## src/rtl/rc4_decrypt_core.sv

```systemverilog
// RC4 decryption engine: S-box init, key scheduling and keystream XOR over
// external synchronous-read S RAM, message ROM and result RAM.
module rc4_decrypt_core #(
  parameter int KEY_BYTES = 3,
  parameter int MSG_LEN   = 32,
  parameter int AW        = (MSG_LEN > 1) ? $clog2(MSG_LEN) : 1
) (
  input  logic                   clk,
  input  logic                   reset,
  input  logic                   start,
  input  logic [8*KEY_BYTES-1:0] secret_key,
  output logic                   busy,
  output logic                   done,
  output logic [7:0]             s_addr,
  output logic [7:0]             s_wdata,
  output logic                   s_wren,
  input  logic [7:0]             s_rdata,
  output logic [AW-1:0]          encrypted_mes_adr,
  input  logic [7:0]             encrypted_mes_data,
  output logic [AW-1:0]          decrypted_adr,
  output logic [7:0]             decrypted_data,
  output logic                   dmr_trigger
);

  localparam int             KIW     = (KEY_BYTES > 1) ? $clog2(KEY_BYTES) : 1;
  localparam logic [KIW-1:0] KI_LAST = KIW'(KEY_BYTES - 1);
  localparam logic [AW-1:0]  K_LAST  = AW'(MSG_LEN - 1);

  localparam logic [3:0] S_IDLE   = 4'd0;
  localparam logic [3:0] S_INIT   = 4'd1;
  localparam logic [3:0] S_KSA_RD = 4'd2;
  localparam logic [3:0] S_KSA_GI = 4'd3;
  localparam logic [3:0] S_KSA_WI = 4'd4;
  localparam logic [3:0] S_KSA_WJ = 4'd5;
  localparam logic [3:0] S_P_RD   = 4'd6;
  localparam logic [3:0] S_P_GI   = 4'd7;
  localparam logic [3:0] S_P_GJ   = 4'd8;
  localparam logic [3:0] S_P_WI   = 4'd9;
  localparam logic [3:0] S_P_WJ   = 4'd10;
  localparam logic [3:0] S_P_RF   = 4'd11;
  localparam logic [3:0] S_P_OUT  = 4'd12;
  localparam logic [3:0] S_DONE   = 4'd13;

  logic [3:0]     state;
  logic [7:0]     i, j, si, sj;
  logic [AW-1:0]  k;
  logic [KIW-1:0] kidx;   // tracks i mod KEY_BYTES without a divider
  logic [7:0]     key_byte;
  logic [7:0]     j_ksa, j_prga;

  // NOTE: every always_comb output gets a default first, so no path leaves it unassigned and no latch is inferred.
  always_comb begin
    key_byte = '0;
    for (int b = 0; b < KEY_BYTES; b++) begin
      if (kidx == KIW'(b)) key_byte = secret_key[8*(KEY_BYTES-1-b) +: 8];
    end
  end

  assign j_ksa  = j + s_rdata + key_byte;
  assign j_prga = j + s_rdata;

  // NOTE: sequential state uses non-blocking assignments so every register samples pre-edge values.
  always_ff @(posedge clk) begin
    if (reset) begin
      state <= S_IDLE;
      i     <= '0;
      j     <= '0;
      k     <= '0;
      kidx  <= '0;
      si    <= '0;
      sj    <= '0;
      busy  <= 1'b0;
      done  <= 1'b0;
    end else begin
      case (state)
        S_IDLE, S_DONE: begin
          if (start) begin
            state <= S_INIT;
            i     <= '0;
            j     <= '0;
            k     <= '0;
            kidx  <= '0;
            busy  <= 1'b1;
            done  <= 1'b0;
          end
        end
        S_INIT: begin
          i <= i + 8'd1;
          if (i == 8'hFF) begin
            state <= S_KSA_RD;
            j     <= '0;
            kidx  <= '0;
          end
        end
        S_KSA_RD: state <= S_KSA_GI;
        S_KSA_GI: begin
          si    <= s_rdata;
          j     <= j_ksa;
          state <= S_KSA_WI;
        end
        // S[j] arrives here and is written straight back to S[i]; the single
        // S RAM port cannot overlap the S[j] write with the next S[i] read.
        S_KSA_WI: begin
          sj    <= s_rdata;
          state <= S_KSA_WJ;
        end
        S_KSA_WJ: begin
          kidx <= (kidx == KI_LAST) ? '0 : kidx + 1'b1;
          if (i == 8'hFF) begin
            i     <= 8'd1;
            j     <= '0;
            k     <= '0;
            state <= S_P_RD;
          end else begin
            i     <= i + 8'd1;
            state <= S_KSA_RD;
          end
        end
        S_P_RD: state <= S_P_GI;
        S_P_GI: begin
          si    <= s_rdata;
          j     <= j_prga;
          state <= S_P_GJ;
        end
        S_P_GJ: begin
          sj    <= s_rdata;
          state <= S_P_WI;
        end
        S_P_WI: state <= S_P_WJ;
        S_P_WJ: state <= S_P_RF;
        S_P_RF: state <= S_P_OUT;
        S_P_OUT: begin
          i <= i + 8'd1;
          k <= k + 1'b1;
          if (k == K_LAST) begin
            state <= S_DONE;
            busy  <= 1'b0;
            done  <= 1'b1;
          end else begin
            state <= S_P_RD;
          end
        end
        default: state <= S_IDLE;
      endcase
    end
  end

  // Memory strobes decode from state only; s_rdata feeds data and address, never an enable.
  always_comb begin
    s_addr            = '0;
    s_wdata           = '0;
    s_wren            = 1'b0;
    encrypted_mes_adr = '0;
    decrypted_adr     = '0;
    decrypted_data    = '0;
    dmr_trigger       = 1'b0;
    case (state)
      S_INIT: begin
        s_addr  = i;
        s_wdata = i;
        s_wren  = 1'b1;
      end
      S_KSA_RD, S_P_RD: s_addr = i;
      S_KSA_GI:         s_addr = j_ksa;
      S_P_GI:           s_addr = j_prga;
      S_KSA_WI: begin
        s_addr  = i;
        s_wdata = s_rdata;
        s_wren  = 1'b1;
      end
      S_P_WI: begin
        s_addr  = i;
        s_wdata = sj;
        s_wren  = 1'b1;
      end
      S_KSA_WJ, S_P_WJ: begin
        s_addr  = j;
        s_wdata = si;
        s_wren  = 1'b1;
      end
      S_P_RF: begin
        s_addr            = si + sj;
        encrypted_mes_adr = k;
      end
      S_P_OUT: begin
        decrypted_adr  = k;
        decrypted_data = s_rdata ^ encrypted_mes_data;
        dmr_trigger    = 1'b1;
      end
      default: ;
    endcase
  end

endmodule

```

## config.mk

```make
export PLATFORM = asap7
export DESIGN_NAME = rc4_decrypt_core
export DESIGN_NICKNAME = d
export VERILOG_FILES = /design/src/rtl/rc4_decrypt_core.sv
export SDC_FILE = /design/constraint.sdc
export NUM_CORES = 1
export LEC_CHECK = 0
export ABC_AREA = 1
export BUFFER_PORTS_ARGS = -buffer_cell BUFx4_ASAP7_75t_R
export CAP_MARGIN = 20
export CORE_MARGIN = 1
export CORE_UTILIZATION = 25
export CORNER = TC
export CTS_CLUSTER_DIAMETER = 5
export DETAILED_ROUTE_END_ITERATION = 10
export PLACE_DENSITY = 0.46
export SYNTH_ARGS = -nofsm -noshare
export SYNTH_HDL_FRONTEND = slang
export SYNTH_SLANG_ARGS = --single-unit
```

## constraint.sdc

```tcl
# times in ps, capacitances in fF
create_clock -name clk -period 720 [get_ports clk]
set_input_delay 144 -clock clk [delete_from_list [all_inputs] [get_ports clk]]
set_output_delay 144 -clock clk [all_outputs]
set_load 2 [all_outputs]
```

## asap7_excerpts/config.mk

```make
# Excerpt of asap7/config.mk
# The design's config.mk overrides what is set with ?=.
export DONT_USE_CELLS          = *x1p*_ASAP7* *xp*_ASAP7*
export DONT_USE_CELLS          += SDF* ICG*
export MIN_ROUTING_LAYER       ?= M2
export MIN_CLK_ROUTING_LAYER   ?= M4
export MAX_ROUTING_LAYER       ?= M7
```

## asap7_excerpts/tech.lef

```lef
# Excerpt of asap7/lef/asap7_tech_1x_201209.lef
LAYER M1
  TYPE ROUTING ;
  DIRECTION VERTICAL ;
  PITCH 0.036 ;
  WIDTH 0.018 ;
END M1
LAYER M2
  TYPE ROUTING ;
  DIRECTION HORIZONTAL ;
  WIDTH 0.018 ;
  PITCH 0.045 0.036 ;
END M2
LAYER M3
  TYPE ROUTING ;
  DIRECTION VERTICAL ;
  PITCH 0.036 ;
  WIDTH 0.018 ;
END M3
LAYER M4
  TYPE ROUTING ;
  DIRECTION HORIZONTAL ;
  PITCH 0.048 ;
  WIDTH 0.024 ;
END M4
LAYER M5
  TYPE ROUTING ;
  DIRECTION VERTICAL ;
  PITCH 0.048 ;
  WIDTH 0.024 ;
END M5
LAYER M6
  TYPE ROUTING ;
  DIRECTION HORIZONTAL ;
  PITCH 0.064 ;
  WIDTH 0.032 ;
END M6
LAYER M7
  TYPE ROUTING ;
  DIRECTION VERTICAL ;
  PITCH 0.064 ;
  WIDTH 0.032 ;
  TYPE ROUTING ;
  DIRECTION VERTICAL ;
END M7
# Excerpt of asap7/lef/asap7sc7p5t_28_R_1x_220121a.lef
SITE asap7sc7p5t
  CLASS CORE ;
  SIZE 0.054 BY 0.270 ;
END asap7sc7p5t
```

## asap7_excerpts/setRC.tcl

```tcl
# Excerpt of asap7/setRC.tcl
# kohm/um and fF/um, for estimates until the routed wires are extracted.
set_layer_rc -layer M2 -resistance 4.62311E-02 -capacitance 1.84542E-01
set_layer_rc -layer M3 -resistance 3.63251E-02 -capacitance 1.53955E-01
set_layer_rc -layer M4 -resistance 2.03083E-02 -capacitance 1.89434E-01
set_layer_rc -layer M5 -resistance 1.93005E-02 -capacitance 1.71593E-01
set_layer_rc -layer M6 -resistance 1.18619E-02 -capacitance 1.76146E-01
set_layer_rc -layer M7 -resistance 1.25311E-02 -capacitance 1.47030E-01
set_wire_rc -signal -resistance 3.23151E-02 -capacitance 1.73323E-01
set_wire_rc -clock -resistance 5.13971E-02 -capacitance 1.44549E-01
```

## asap7_excerpts/cells.lib

```liberty
/* An excerpt, not the whole library; the values are those that the flow read. It holds, for a
   selection of cell families, the type with the most total area after synthesis of run 1. Some
   cells of the worst setup path after layout of run 1 are included. Some of that path's arcs have
   their delay table, with only the index points near the path's slews and loads. Where several
   tables fit an arc's edges, the slowest sets its delay; tables that set no delay on this path are
   left out. All files have the units and conditions of the first. Other cells, attributes and
   tables are omitted. */
/* asap7/lib/NLDM/asap7sc7p5t_AO_RVT_TT_nldm_211120.lib.gz */
library (asap7sc7p5t_AO_RVT_TT_nldm_211120) {
  delay_model : table_lookup;
  capacitive_load_unit (1,ff);
  leakage_power_unit : "1pW";
  time_unit : "1ps";
  voltage_unit : "1V";
  nom_temperature : 25;
  nom_voltage : 0.7;
  operating_conditions (PVT_0P7V_25C) {
    process : 1;
    temperature : 25;
    voltage : 0.7;
  }
  lu_table_template (delay_template_7x7_x1) {
    variable_1 : input_net_transition;
    variable_2 : total_output_net_capacitance;
  }
  cell (AO221x1_ASAP7_75t_R) {
    area : 0.1458;
    pin (Y) {
      direction : output;
      function : "(A1 * A2) + (B1 * B2) + (C)";
      max_capacitance : 46.08;
      timing () {
        related_pin : "C";
        timing_sense : positive_unate;
        timing_type : combinational;
        when : "(A1 * !A2 * B1 * !B2)";
        cell_fall (delay_template_7x7_x1) {
          index_1 ("10, 20, 40");
          index_2 ("0.72, 1.44");
          values ( \
            "30.5744, 34.1732", \
            "33.0316, 36.6469", \
            "37.7708, 41.3825" \
          );
        }
      }
    }
    pin (A1) {
      direction : input;
      capacitance : 0.47191;
    }
    pin (A2) {
      direction : input;
      capacitance : 0.437606;
    }
    pin (B1) {
      direction : input;
      capacitance : 0.517836;
    }
    pin (B2) {
      direction : input;
      capacitance : 0.484954;
    }
    pin (C) {
      direction : input;
      capacitance : 0.481658;
    }
  }
}
/* asap7/lib/NLDM/asap7sc7p5t_INVBUF_RVT_TT_nldm_220122.lib.gz */
library (asap7sc7p5t_INVBUF_RVT_TT_nldm_211120) {
  lu_table_template (delay_template_7x7_x1) {
    variable_1 : input_net_transition;
    variable_2 : total_output_net_capacitance;
  }
  cell (BUFx4_ASAP7_75t_R) {
    area : 0.10206;
    pin (Y) {
      direction : output;
      function : "A";
      max_capacitance : 184.32;
      timing () {
        related_pin : "A";
        timing_sense : positive_unate;
        timing_type : combinational;
        cell_fall (delay_template_7x7_x1) {
          index_1 ("5, 10, 20, 40");
          index_2 ("2.88, 5.76, 11.52");
          values ( \
            "26.2343, 29.8807, 35.8191", \
            "27.8941, 31.5193, 37.4587", \
            "31.4725, 35.1102, 41.0524", \
            "38.9116, 42.5448, 48.4766" \
          );
        }
      }
    }
    pin (A) {
      direction : input;
      capacitance : 0.538751;
    }
  }
  cell (INVx1_ASAP7_75t_R) {
    area : 0.04374;
    leakage_power () {
      value : 51.1588;
    }
    pin (Y) {
      direction : output;
      function : "!A";
      max_capacitance : 46.08;
    }
    pin (A) {
      direction : input;
      capacitance : 0.619928;
    }
  }
  cell (INVx4_ASAP7_75t_R) {
    area : 0.08748;
    pin (Y) {
      direction : output;
      function : "!A";
      max_capacitance : 184.32;
      timing () {
        related_pin : "A";
        timing_sense : negative_unate;
        timing_type : combinational;
        cell_rise (delay_template_7x7_x1) {
          index_1 ("20, 40");
          index_2 ("2.88, 5.76");
          values ( \
            "11.1416, 14.9496", \
            "14.9641, 20.2065" \
          );
        }
      }
    }
    pin (A) {
      direction : input;
      capacitance : 2.33645;
    }
  }
}
/* asap7/lib/NLDM/asap7sc7p5t_SEQ_RVT_TT_nldm_220123.lib */
library (asap7sc7p5t_SEQ_RVT_TT_nldm_220123) {
  cell (DFFHQNx1_ASAP7_75t_R) {
    area : 0.2916;
    leakage_power () {
      value : 229.737;
    }
    pin (QN) {
      direction : output;
      function : "IQN";
      max_capacitance : 46.08;
    }
    pin (CLK) {
      direction : input;
      capacitance : 0.474736;
    }
    pin (D) {
      direction : input;
      capacitance : 0.558822;
    }
    ff (IQN,IQNN) {
      clocked_on : "CLK";
      next_state : "!D";
    }
  }
}
/* asap7/lib/NLDM/asap7sc7p5t_SIMPLE_RVT_TT_nldm_211120.lib.gz */
library (asap7sc7p5t_SIMPLE_RVT_TT_nldm_211120) {
  lu_table_template (delay_template_7x7_x1) {
    variable_1 : input_net_transition;
    variable_2 : total_output_net_capacitance;
  }
  cell (FAx1_ASAP7_75t_R) {
    area : 0.20412;
    pin (CON) {
      direction : output;
      function : "(!A * !B) + (!A * !CI) + (!B * !CI)";
      max_capacitance : 46.08;
      timing () {
        related_pin : "B";
        timing_sense : negative_unate;
        timing_type : combinational;
        when : "(!A * CI)";
        cell_rise (delay_template_7x7_x1) {
          index_1 ("80, 160");
          index_2 ("1.44, 2.88");
          values ( \
            "48.7859, 62.1696", \
            "64.2032, 82.0379" \
          );
        }
      }
    }
    pin (SN) {
      direction : output;
      function : "(A * B * !CI) + (A * !B * CI) + (!A * B * CI) + (!A * !B * !CI)";
      max_capacitance : 46.08;
      timing () {
        related_pin : "CI";
        timing_sense : positive_unate;
        timing_type : combinational;
        when : "(!A * B)";
        cell_fall (delay_template_7x7_x1) {
          index_1 ("20, 40");
          index_2 ("1.44, 2.88");
          values ( \
            "54.6979, 82.2491", \
            "60.9557, 88.4718" \
          );
        }
      }
      timing () {
        related_pin : "CON";
        timing_sense : negative_unate;
        timing_type : combinational_rise;
        when : "(!A * !B * CI)";
        cell_rise (delay_template_7x7_x1) {
          index_1 ("40, 80, 160");
          index_2 ("0.72, 1.44");
          values ( \
            "21.7195, 27.3014", \
            "28.6751, 36.5068", \
            "38.0815, 48.506" \
          );
        }
      }
    }
    pin (A) {
      direction : input;
      capacitance : 1.82696;
    }
    pin (B) {
      direction : input;
      capacitance : 1.99671;
    }
    pin (CI) {
      direction : input;
      capacitance : 1.49446;
    }
  }
  cell (NAND2x1_ASAP7_75t_R) {
    area : 0.08748;
    leakage_power () {
      value : 91.2355;
    }
    pin (Y) {
      direction : output;
      function : "(!A) + (!B)";
      max_capacitance : 46.08;
    }
    pin (A) {
      direction : input;
      capacitance : 0.990183;
    }
    pin (B) {
      direction : input;
      capacitance : 0.990331;
    }
  }
  cell (NOR2x1_ASAP7_75t_R) {
    area : 0.08748;
    leakage_power () {
      value : 82.0628;
    }
    pin (Y) {
      direction : output;
      function : "(!A * !B)";
      max_capacitance : 46.08;
    }
    pin (A) {
      direction : input;
      capacitance : 1.00136;
    }
    pin (B) {
      direction : input;
      capacitance : 1.01718;
    }
  }
  cell (NOR2x2_ASAP7_75t_R) {
    area : 0.1458;
    pin (Y) {
      direction : output;
      function : "(!A * !B)";
      max_capacitance : 92.16;
      timing () {
        related_pin : "B";
        timing_sense : negative_unate;
        timing_type : combinational;
        cell_fall (delay_template_7x7_x1) {
          index_1 ("10, 20");
          index_2 ("2.88, 5.76, 11.52");
          values ( \
            "11.6296, 16.5004, 25.9813", \
            "14.945, 20.0166, 29.4381" \
          );
        }
      }
    }
    pin (A) {
      direction : input;
      capacitance : 1.93079;
    }
    pin (B) {
      direction : input;
      capacitance : 2.05083;
    }
  }
}
```

The excerpt's cells in the synthesized netlist of run 1
instances and area
  cell              count  total area (sq um)
  DFFHQNx1          45     13.122
  NAND2x1           56     4.899
  NOR2x1            47     4.112
  INVx1             92     4.024
  AO221x1           13     1.895
  FAx1              8      1.633
  NOR2x2            9      1.312
  INVx4             1      0.087
  other types (32)  310    34.001
  all cells         581    65.085

Slew, load and delay along the final worst setup path of run 1
Extracted parasitics: loads include the wires, and delays are computed at the effective capacitance, not at the whole load.

start of the path
  path kind = input -> output
  input arrival = 144.0 ps

arc by arc
  cell     pins       transitions   wire delay to the input (ps)  input slew (ps)  fanout  load (fF)  cell delay (ps)
  BUFx4    A to Y     fall to fall  0.0                           0.1              7       8.04       29.5
  INVx4    A to Y     fall to rise  2.9                           25.1             1       2.09       10.9
  NOR2x2   B to Y     rise to fall  0.2                           11.6             2       3.75       13.4
  FAx1     CI to SN   fall to fall  0.4                           26.5             2       2.72       80.8
  FAx1     B to CON   fall to rise  0.2                           83.2             2       2.38       58.1
  FAx1     CI to CON  rise to fall  0.3                           71.7             2       1.96       40.7
  FAx1     CON to SN  fall to rise  0.0                           48.8             1       1.00       25.6
  NOR2x1   A to Y     rise to fall  0.1                           48.7             2       1.40       23.4
  AO221x1  C to Y     fall to fall  0.1                           24.0             1       0.55       33.1
  AO221x1  C to Y     fall to fall  0.0                           12.5             1       1.12       33.1
  BUFx4    A to Y     fall to fall  0.2                           15.9             1       2.20       29.1

at the end point
  arrival time = 526.4 ps
  data required time = 576.0 ps
  setup slack = 49.6 ps

==> results.txt, run 1 <==
first-pass GRT wire length = 2650 µm
worst hold margin = 62.6 ps
Synth Instances = 581
GRT busiest layer = M2
PostCTS Resize Cnt = 0
critical path fanouts, max = 7
Fill cells = 1,231
RSZ-0062 raised after global routing = no
CORE AREA = 256 µm²
CP Capture Type = primary output
HP Class = flop to flop
Final Cycle Share = 93.1%
Util after Layout = 29.5%
Multi-input gate area = 44.9 µm²
post-synthesis adder-cell area fraction = 2.71%
Max-slew headroom = 26.1%
Synth area leader = DFFHQNx1
Worst Setup Start Kind = primary input
Sw Share = 50.7%
total grt overflow = 0
Crit path max-delay family = adder cells
worst path arrival time = 526 ps
Lkg Pwr = 69.9 nW
HPWL after DPL = 1410 µm
Setup CP Type = primary input to primary output
Comb power frac = 69.1%
PortBufs = 80
GR Layer Usage M3 = 13.5%
Nets = 697
slew at the pin closest to its max-slew limit = 237 ps
XOR/XNOR Fraction of Synth Area = 7.46%
Worst-Skew Late Latency = 61 ps
outcome = finished clean
Reg area = 13.1 µm²
hold_buf cts = 0
simple-gate portion of the synthesized area = 28.6%
critical path's largest stage delay = 81 ps
Slew Viols, Final = 0
clock tree buffer depth = 2
Global Route M2 Usage = 14.8%
Netlist Area Pre-Place = 65.1 µm²
final hold violation count = 0
Post-CTS Setup Inserts = 0
Netlist cell types = 40
ranking of synthesized cells by area = DFFHQNx1 (20%), NAND2x1 (7.5%), NOR2x1 (6.3%)
Die H = 18.1 µm
fmax = 1490 MHz
Final GP Congestion = 0.553
sequential-to-total area share from yosys stat = 20.2%
drt pass-1 iters = 4
syn nets = 632
Most used DFF post-synth = DFFHQNx1
CTS Buf Count = 5
Clock Power Share = 9.4%
worst clock skew = 3.99 ps
DIE AREA = 329 µm²
GRT Total Usage = 6.50%
routed vias/inst = 6.85
M4 usage in global routing = 1.56%
count of final setup violators = 0
H-tree lvl count = 2
worst vdd ir = 1920 µV
drt drc = 0
vias in the first global route = 5,008
Crit-path slowest cell = FAx1
CTS tree = built
Cell Int Power = 0.000259 W
Synth Register Bits = 45
Pwr Density = 6960 nW/µm²
Yosys Warn Count = 1
Ports = 81
drt first-iter violations = 97
Post-Route WL = 1760 µm
Compound-Gate Fraction of Synth Area = 30.3%
fraction of layout cells with a size suffix above 1 = 34.3%
WL/cell = 2.30 µm
largest family of logic cells by synthesized area = compound AO/OA/AOI/OAI gates
routed vias = 5,241
Mean Syn Cell Area = 0.112 µm²
CTS clk-pin slew, worst paths = 25 ps
Antenna diodes = 0
post-route minimum period = 670 ps
maxcap violations = 0
Rows = 59
most used cell, CP = FAx1
DIE WIDTH = 18.1 µm
Post-synth ARST share = 0%
TNS Setup = 0 ps
Antenna Violating Nets Remaining = 0
Reg power frac = 21.5%
NetSw = 0.000267 W
Area Growth Syn to Fin = 16.1%
pin count of the biggest net entering global routing = 33
Yosys top cell area share = 20.2%
Root Driver = BUFx4
critical path buffer and inverter count = 3
cells along the critical path = BUFx4 -> INVx4 -> NOR2x2 -> FAx1 -> FAx1 -> FAx1 -> NOR2x1 -> AO221x1 -> AO221x1 -> BUFx4
worst endpoint required time = 576 ps
Sink Count = 45
Initial Util = 25.4%
## worst reg2reg max path, stage by stage (launching register included)
cell and delay, ps:
DFFHQNx1 85, NOR2x1 83, AO21x2 60, AND2x2 32, AO21x1 28, AOI21x1 34
INVx2 37, AO21x1 35, AOI21x1 13
## cells in the final DEF (no fill, tap or decap), types with 21 or more instances in the layout
cell,n
DFFHQNx1,45
AO21x1,33
OA21x2,34
INVx1,92
AND3x1,34
BUFx4,85
NOR2x1,47
AOI21x1,31
AND2x2,25
OAI21x1,21
NAND2x1,56
## power by group through the flow
stage	clock network, W	logic [W]	registers, W
after global placement	0	0.000363	0.000116
after detailed placement	0	0.000364	0.000116
after CTS	0.0000507	0.000366	0.000113
after global routing	0.0000527	0.000383	0.000114
final	0.0000495	0.000363	0.000113
after floorplan	0	0.000319	0.000111
## worst paths after layout
check        startpoint        end  slack, ps  depth (start not counted)
max          s_rdata[0]  s_addr[2]         50                         10
min                k[1]       k[1]         63                          1
max reg2reg    state[3]       j[7]        303                          8
min reg2reg        k[1]       k[1]         63                          1
## sequential cells by signal, summed over array words and instances (netlist names)
signal	count
i	8
j	8
si	8
sj	8
k	5
state	4
kidx	2
busy	1
done	1
## per-stage QoR
stage               power [W]  setup WS, ps  instance area [µm²]  std cells
floorplan            0.000431           111                 65.1        581
global placement     0.000479          48.1                 74.6        757
detailed placement   0.000481          45.9                 74.6        757
CTS                  0.000529          45.3                 75.6        765
global route         0.000550          27.1                 75.6        765
finish               0.000526          49.6                 75.6        765
## Yosys cell counts (3+ instances only)
cell,count
INVx1,92
NAND2x1,56
NOR2x1,47
DFFHQNx1,45
AND3x1,34
OA21x2,34
AO21x1,33
AOI21x1,31
AND2x2,25
OAI21x1,21
XOR2x2,20
AO221x1,13
BUFx2,13
OA211x2,13
AO32x1,12
INVx2,12
NOR2x2,9
OR3x1,9
FAx1,8
XNOR2x2,7
BUFx6f,6
NAND3x1,6
AO22x1,5
NAND2x2,4
AOI211x1,3
AOI221x1,3
BUFx3,3
## logic make-up after synthesis
family,count (synthesis)
flops,45
compound gates,173
fa+ha+maj,9
xor+xnor,30
buf+inv,129
simple gates,195
## area by class of cell
cell class                 instances  share of cell area (%)
tap                              118                    4.55
timing repair buffer              80                    10.8
multi-input combinational        407                    59.5
clock buffer                       8                    1.25
inverter                         107                    6.56
sequential                        45                    17.4
## routing by layer
layer | up-vias | routed length [µm]
M7 | - | 0
M6 | 0 | 0
M5 | 0 | 67
M4 | 67 | 120
M3 | 277 | 888
M2 | 2870 | 686
M1 | 2027 | -
Power figures use the tool's default switching activity.
==> run 2, diff against run 1 <==
CORE_UTILIZATION = 30   (was 25)
PLACE_DENSITY = 0.51   (was 0.46)
==> run 2 against run 1 <==
Effect of this change: die area decreased by 15%; register-to-register slack about the same; critical path depth unchanged; global-route usage increased by 0.90 points; count of clock-buffer cells in the layout unchanged; via count increased by 0.93%; hold slack improved by 0.17 ps; utilization increased by 5.9 points; clock skew decreased by 0.40 ps; setup slack got worse by 2.1 ps; sequential power about the same; non-clock buffer count unchanged; largest cell class unchanged.
==> results.txt, run 2 (synthesized netlist as in run 1, its figures left out) <==
hold_buf cts = 0
clock tree buffer depth = 2
Slew Viols, Final = 0
most frequent cells in the layout = INVx1 (92), BUFx4 (85), NAND2x1 (56)
H-tree lvl count = 2
Post-Route WL = 1700 µm
count of final setup violators = 0
Ports = 81
CORE AREA = 214 µm²
post-route minimum period = 673 ps
first-pass GRT wire length = 2620 µm
routed vias = 5,290
fraction of layout cells with a size suffix above 1 = 34.3%
HPWL after DPL = 1360 µm
Worst Setup Start Kind = primary input
worst vdd ir = 1680 µV
TNS Setup = 0 ps
CTS clk-pin slew, worst paths = 28 ps
Pwr Total = 0.000544 W
drt drc = 0
worst endpoint required time = 576 ps
RSZ-0062 raised after global routing = no
DIE WIDTH = 16.7 µm
Util after Layout = 35.4%
CP Capture Type = primary output
Final GP Congestion = 0.567
drt pass-1 iters = 4
PortBufs = 80
pin count of the biggest net entering global routing = 33
vias in the first global route = 5,027
Lkg Pwr = 70.8 nW
total grt overflow = 0
Worst-Skew Late Latency = 60 ps
Worst setup endpoint = s_addr[2]
CTS tree = built
Initial Util = 30.4%
WL/cell = 2.25 µm
drt first-iter violations = 122
outcome = finished clean
most common cell after layout, fill and taps aside = INVx1
Antenna diodes = 0
Final Cycle Share = 93.4%
CTS Buf Count = 5
Setup CP Type = primary input to primary output
Area Growth Syn to Fin = 16.4%
R2R cell count = 8
Post-CTS Setup Inserts = 0
worst clock skew = 3.59 ps
RR Endpoint = j[7]
Root Driver = BUFx4
Nets = 697
slew at the pin closest to its max-slew limit = 229 ps
GRT Total Usage = 7.39%
HP Class = flop to flop
worst path arrival time = 529 ps
Die H = 16.7 µm
Sink Count = 45
maxcap violations = 0
critical path fanouts, max = 7
Pwr Density = 7180 nW/µm²
Rows = 54
fmax = 1490 MHz
PostCTS Resize Cnt = 0
routed vias/inst = 7.01
r2r startpoint = state[3]
Max-slew headroom = 28.3%
DIE AREA = 280 µm²
Antenna Violating Nets Remaining = 0
CP Launch Point = s_rdata[0]
flop2flop setup slack = 305 ps
final hold violation count = 0
run 2: area by class of cell:
| type | instances | area (µm²) |
|---|---|---|
| Clock buffer | 8 | 1.46 |
| Fill cell | 1072 | 138 |
| Inverter | 107 | 4.96 |
| Multi-Input combinational cell | 407 | 44.9 |
| Sequential cell | 45 | 13.1 |
| Tap cell | 108 | 3.15 |
| Timing Repair Buffer | 80 | 8.16 |
run 2: worst max-delay path: stages:
cell and delay [ps]:
BUFx4 30, INVx4 11, NOR2x2 13, FAx1 82, FAx1 58, FAx1 66, NOR2x1 24, AO221x1 33
AO221x1 34, BUFx4 29
run 2: per-stage QoR:
step | setup slack (ps) | cells | hold slack, ps | area, µm²
after floorplan | 111 | 581 | 60.8 | 65.1
after global placement | 48.9 | 747 | 63.1 | 74.3
after detailed placement | 46.5 | 747 | 64.3 | 74.3
after global routing | 21.2 | 755 | 66.5 | 75.8
final | 47.5 | 755 | 62.8 | 75.8
after CTS | 46.2 | 755 | 64.1 | 75.8
run 2: metal layers:
metal | GRT usage (%) | routed length [µm] | up-vias | part of all wire [%]
M6 | 0 | 0 | 0 | 0
M4 | 2.02 | 140 | 75 | 8.2
M3 | 15.5 | 843 | 318 | 50
M2 | 16.2 | 642 | 2869 | 38
M5 | 2.07 | 72 | 0 | 4.2
M7 | 0 | 0 | - | 0
M1 | - | - | 2028 | -
run 2: worst min path at each step:
stage | start | end | slack, ps | depth (start not counted)
final | k[1] | k[1] | 63 | 1
after detailed placement | k[1] | k[1] | 64 | 1
after global routing | k[1] | k[1] | 66 | 1
after floorplan | k[1] | k[1] | 61 | 1
after CTS | k[1] | k[1] | 64 | 1
after global placement | k[1] | k[1] | 63 | 1
run 2: power by group:
group | internal [W] | switching, W
clock network | 0.0000415 | 0.0000276
registers | 0.0000962 | 0.0000165
logic | 0.000139 | 0.000223
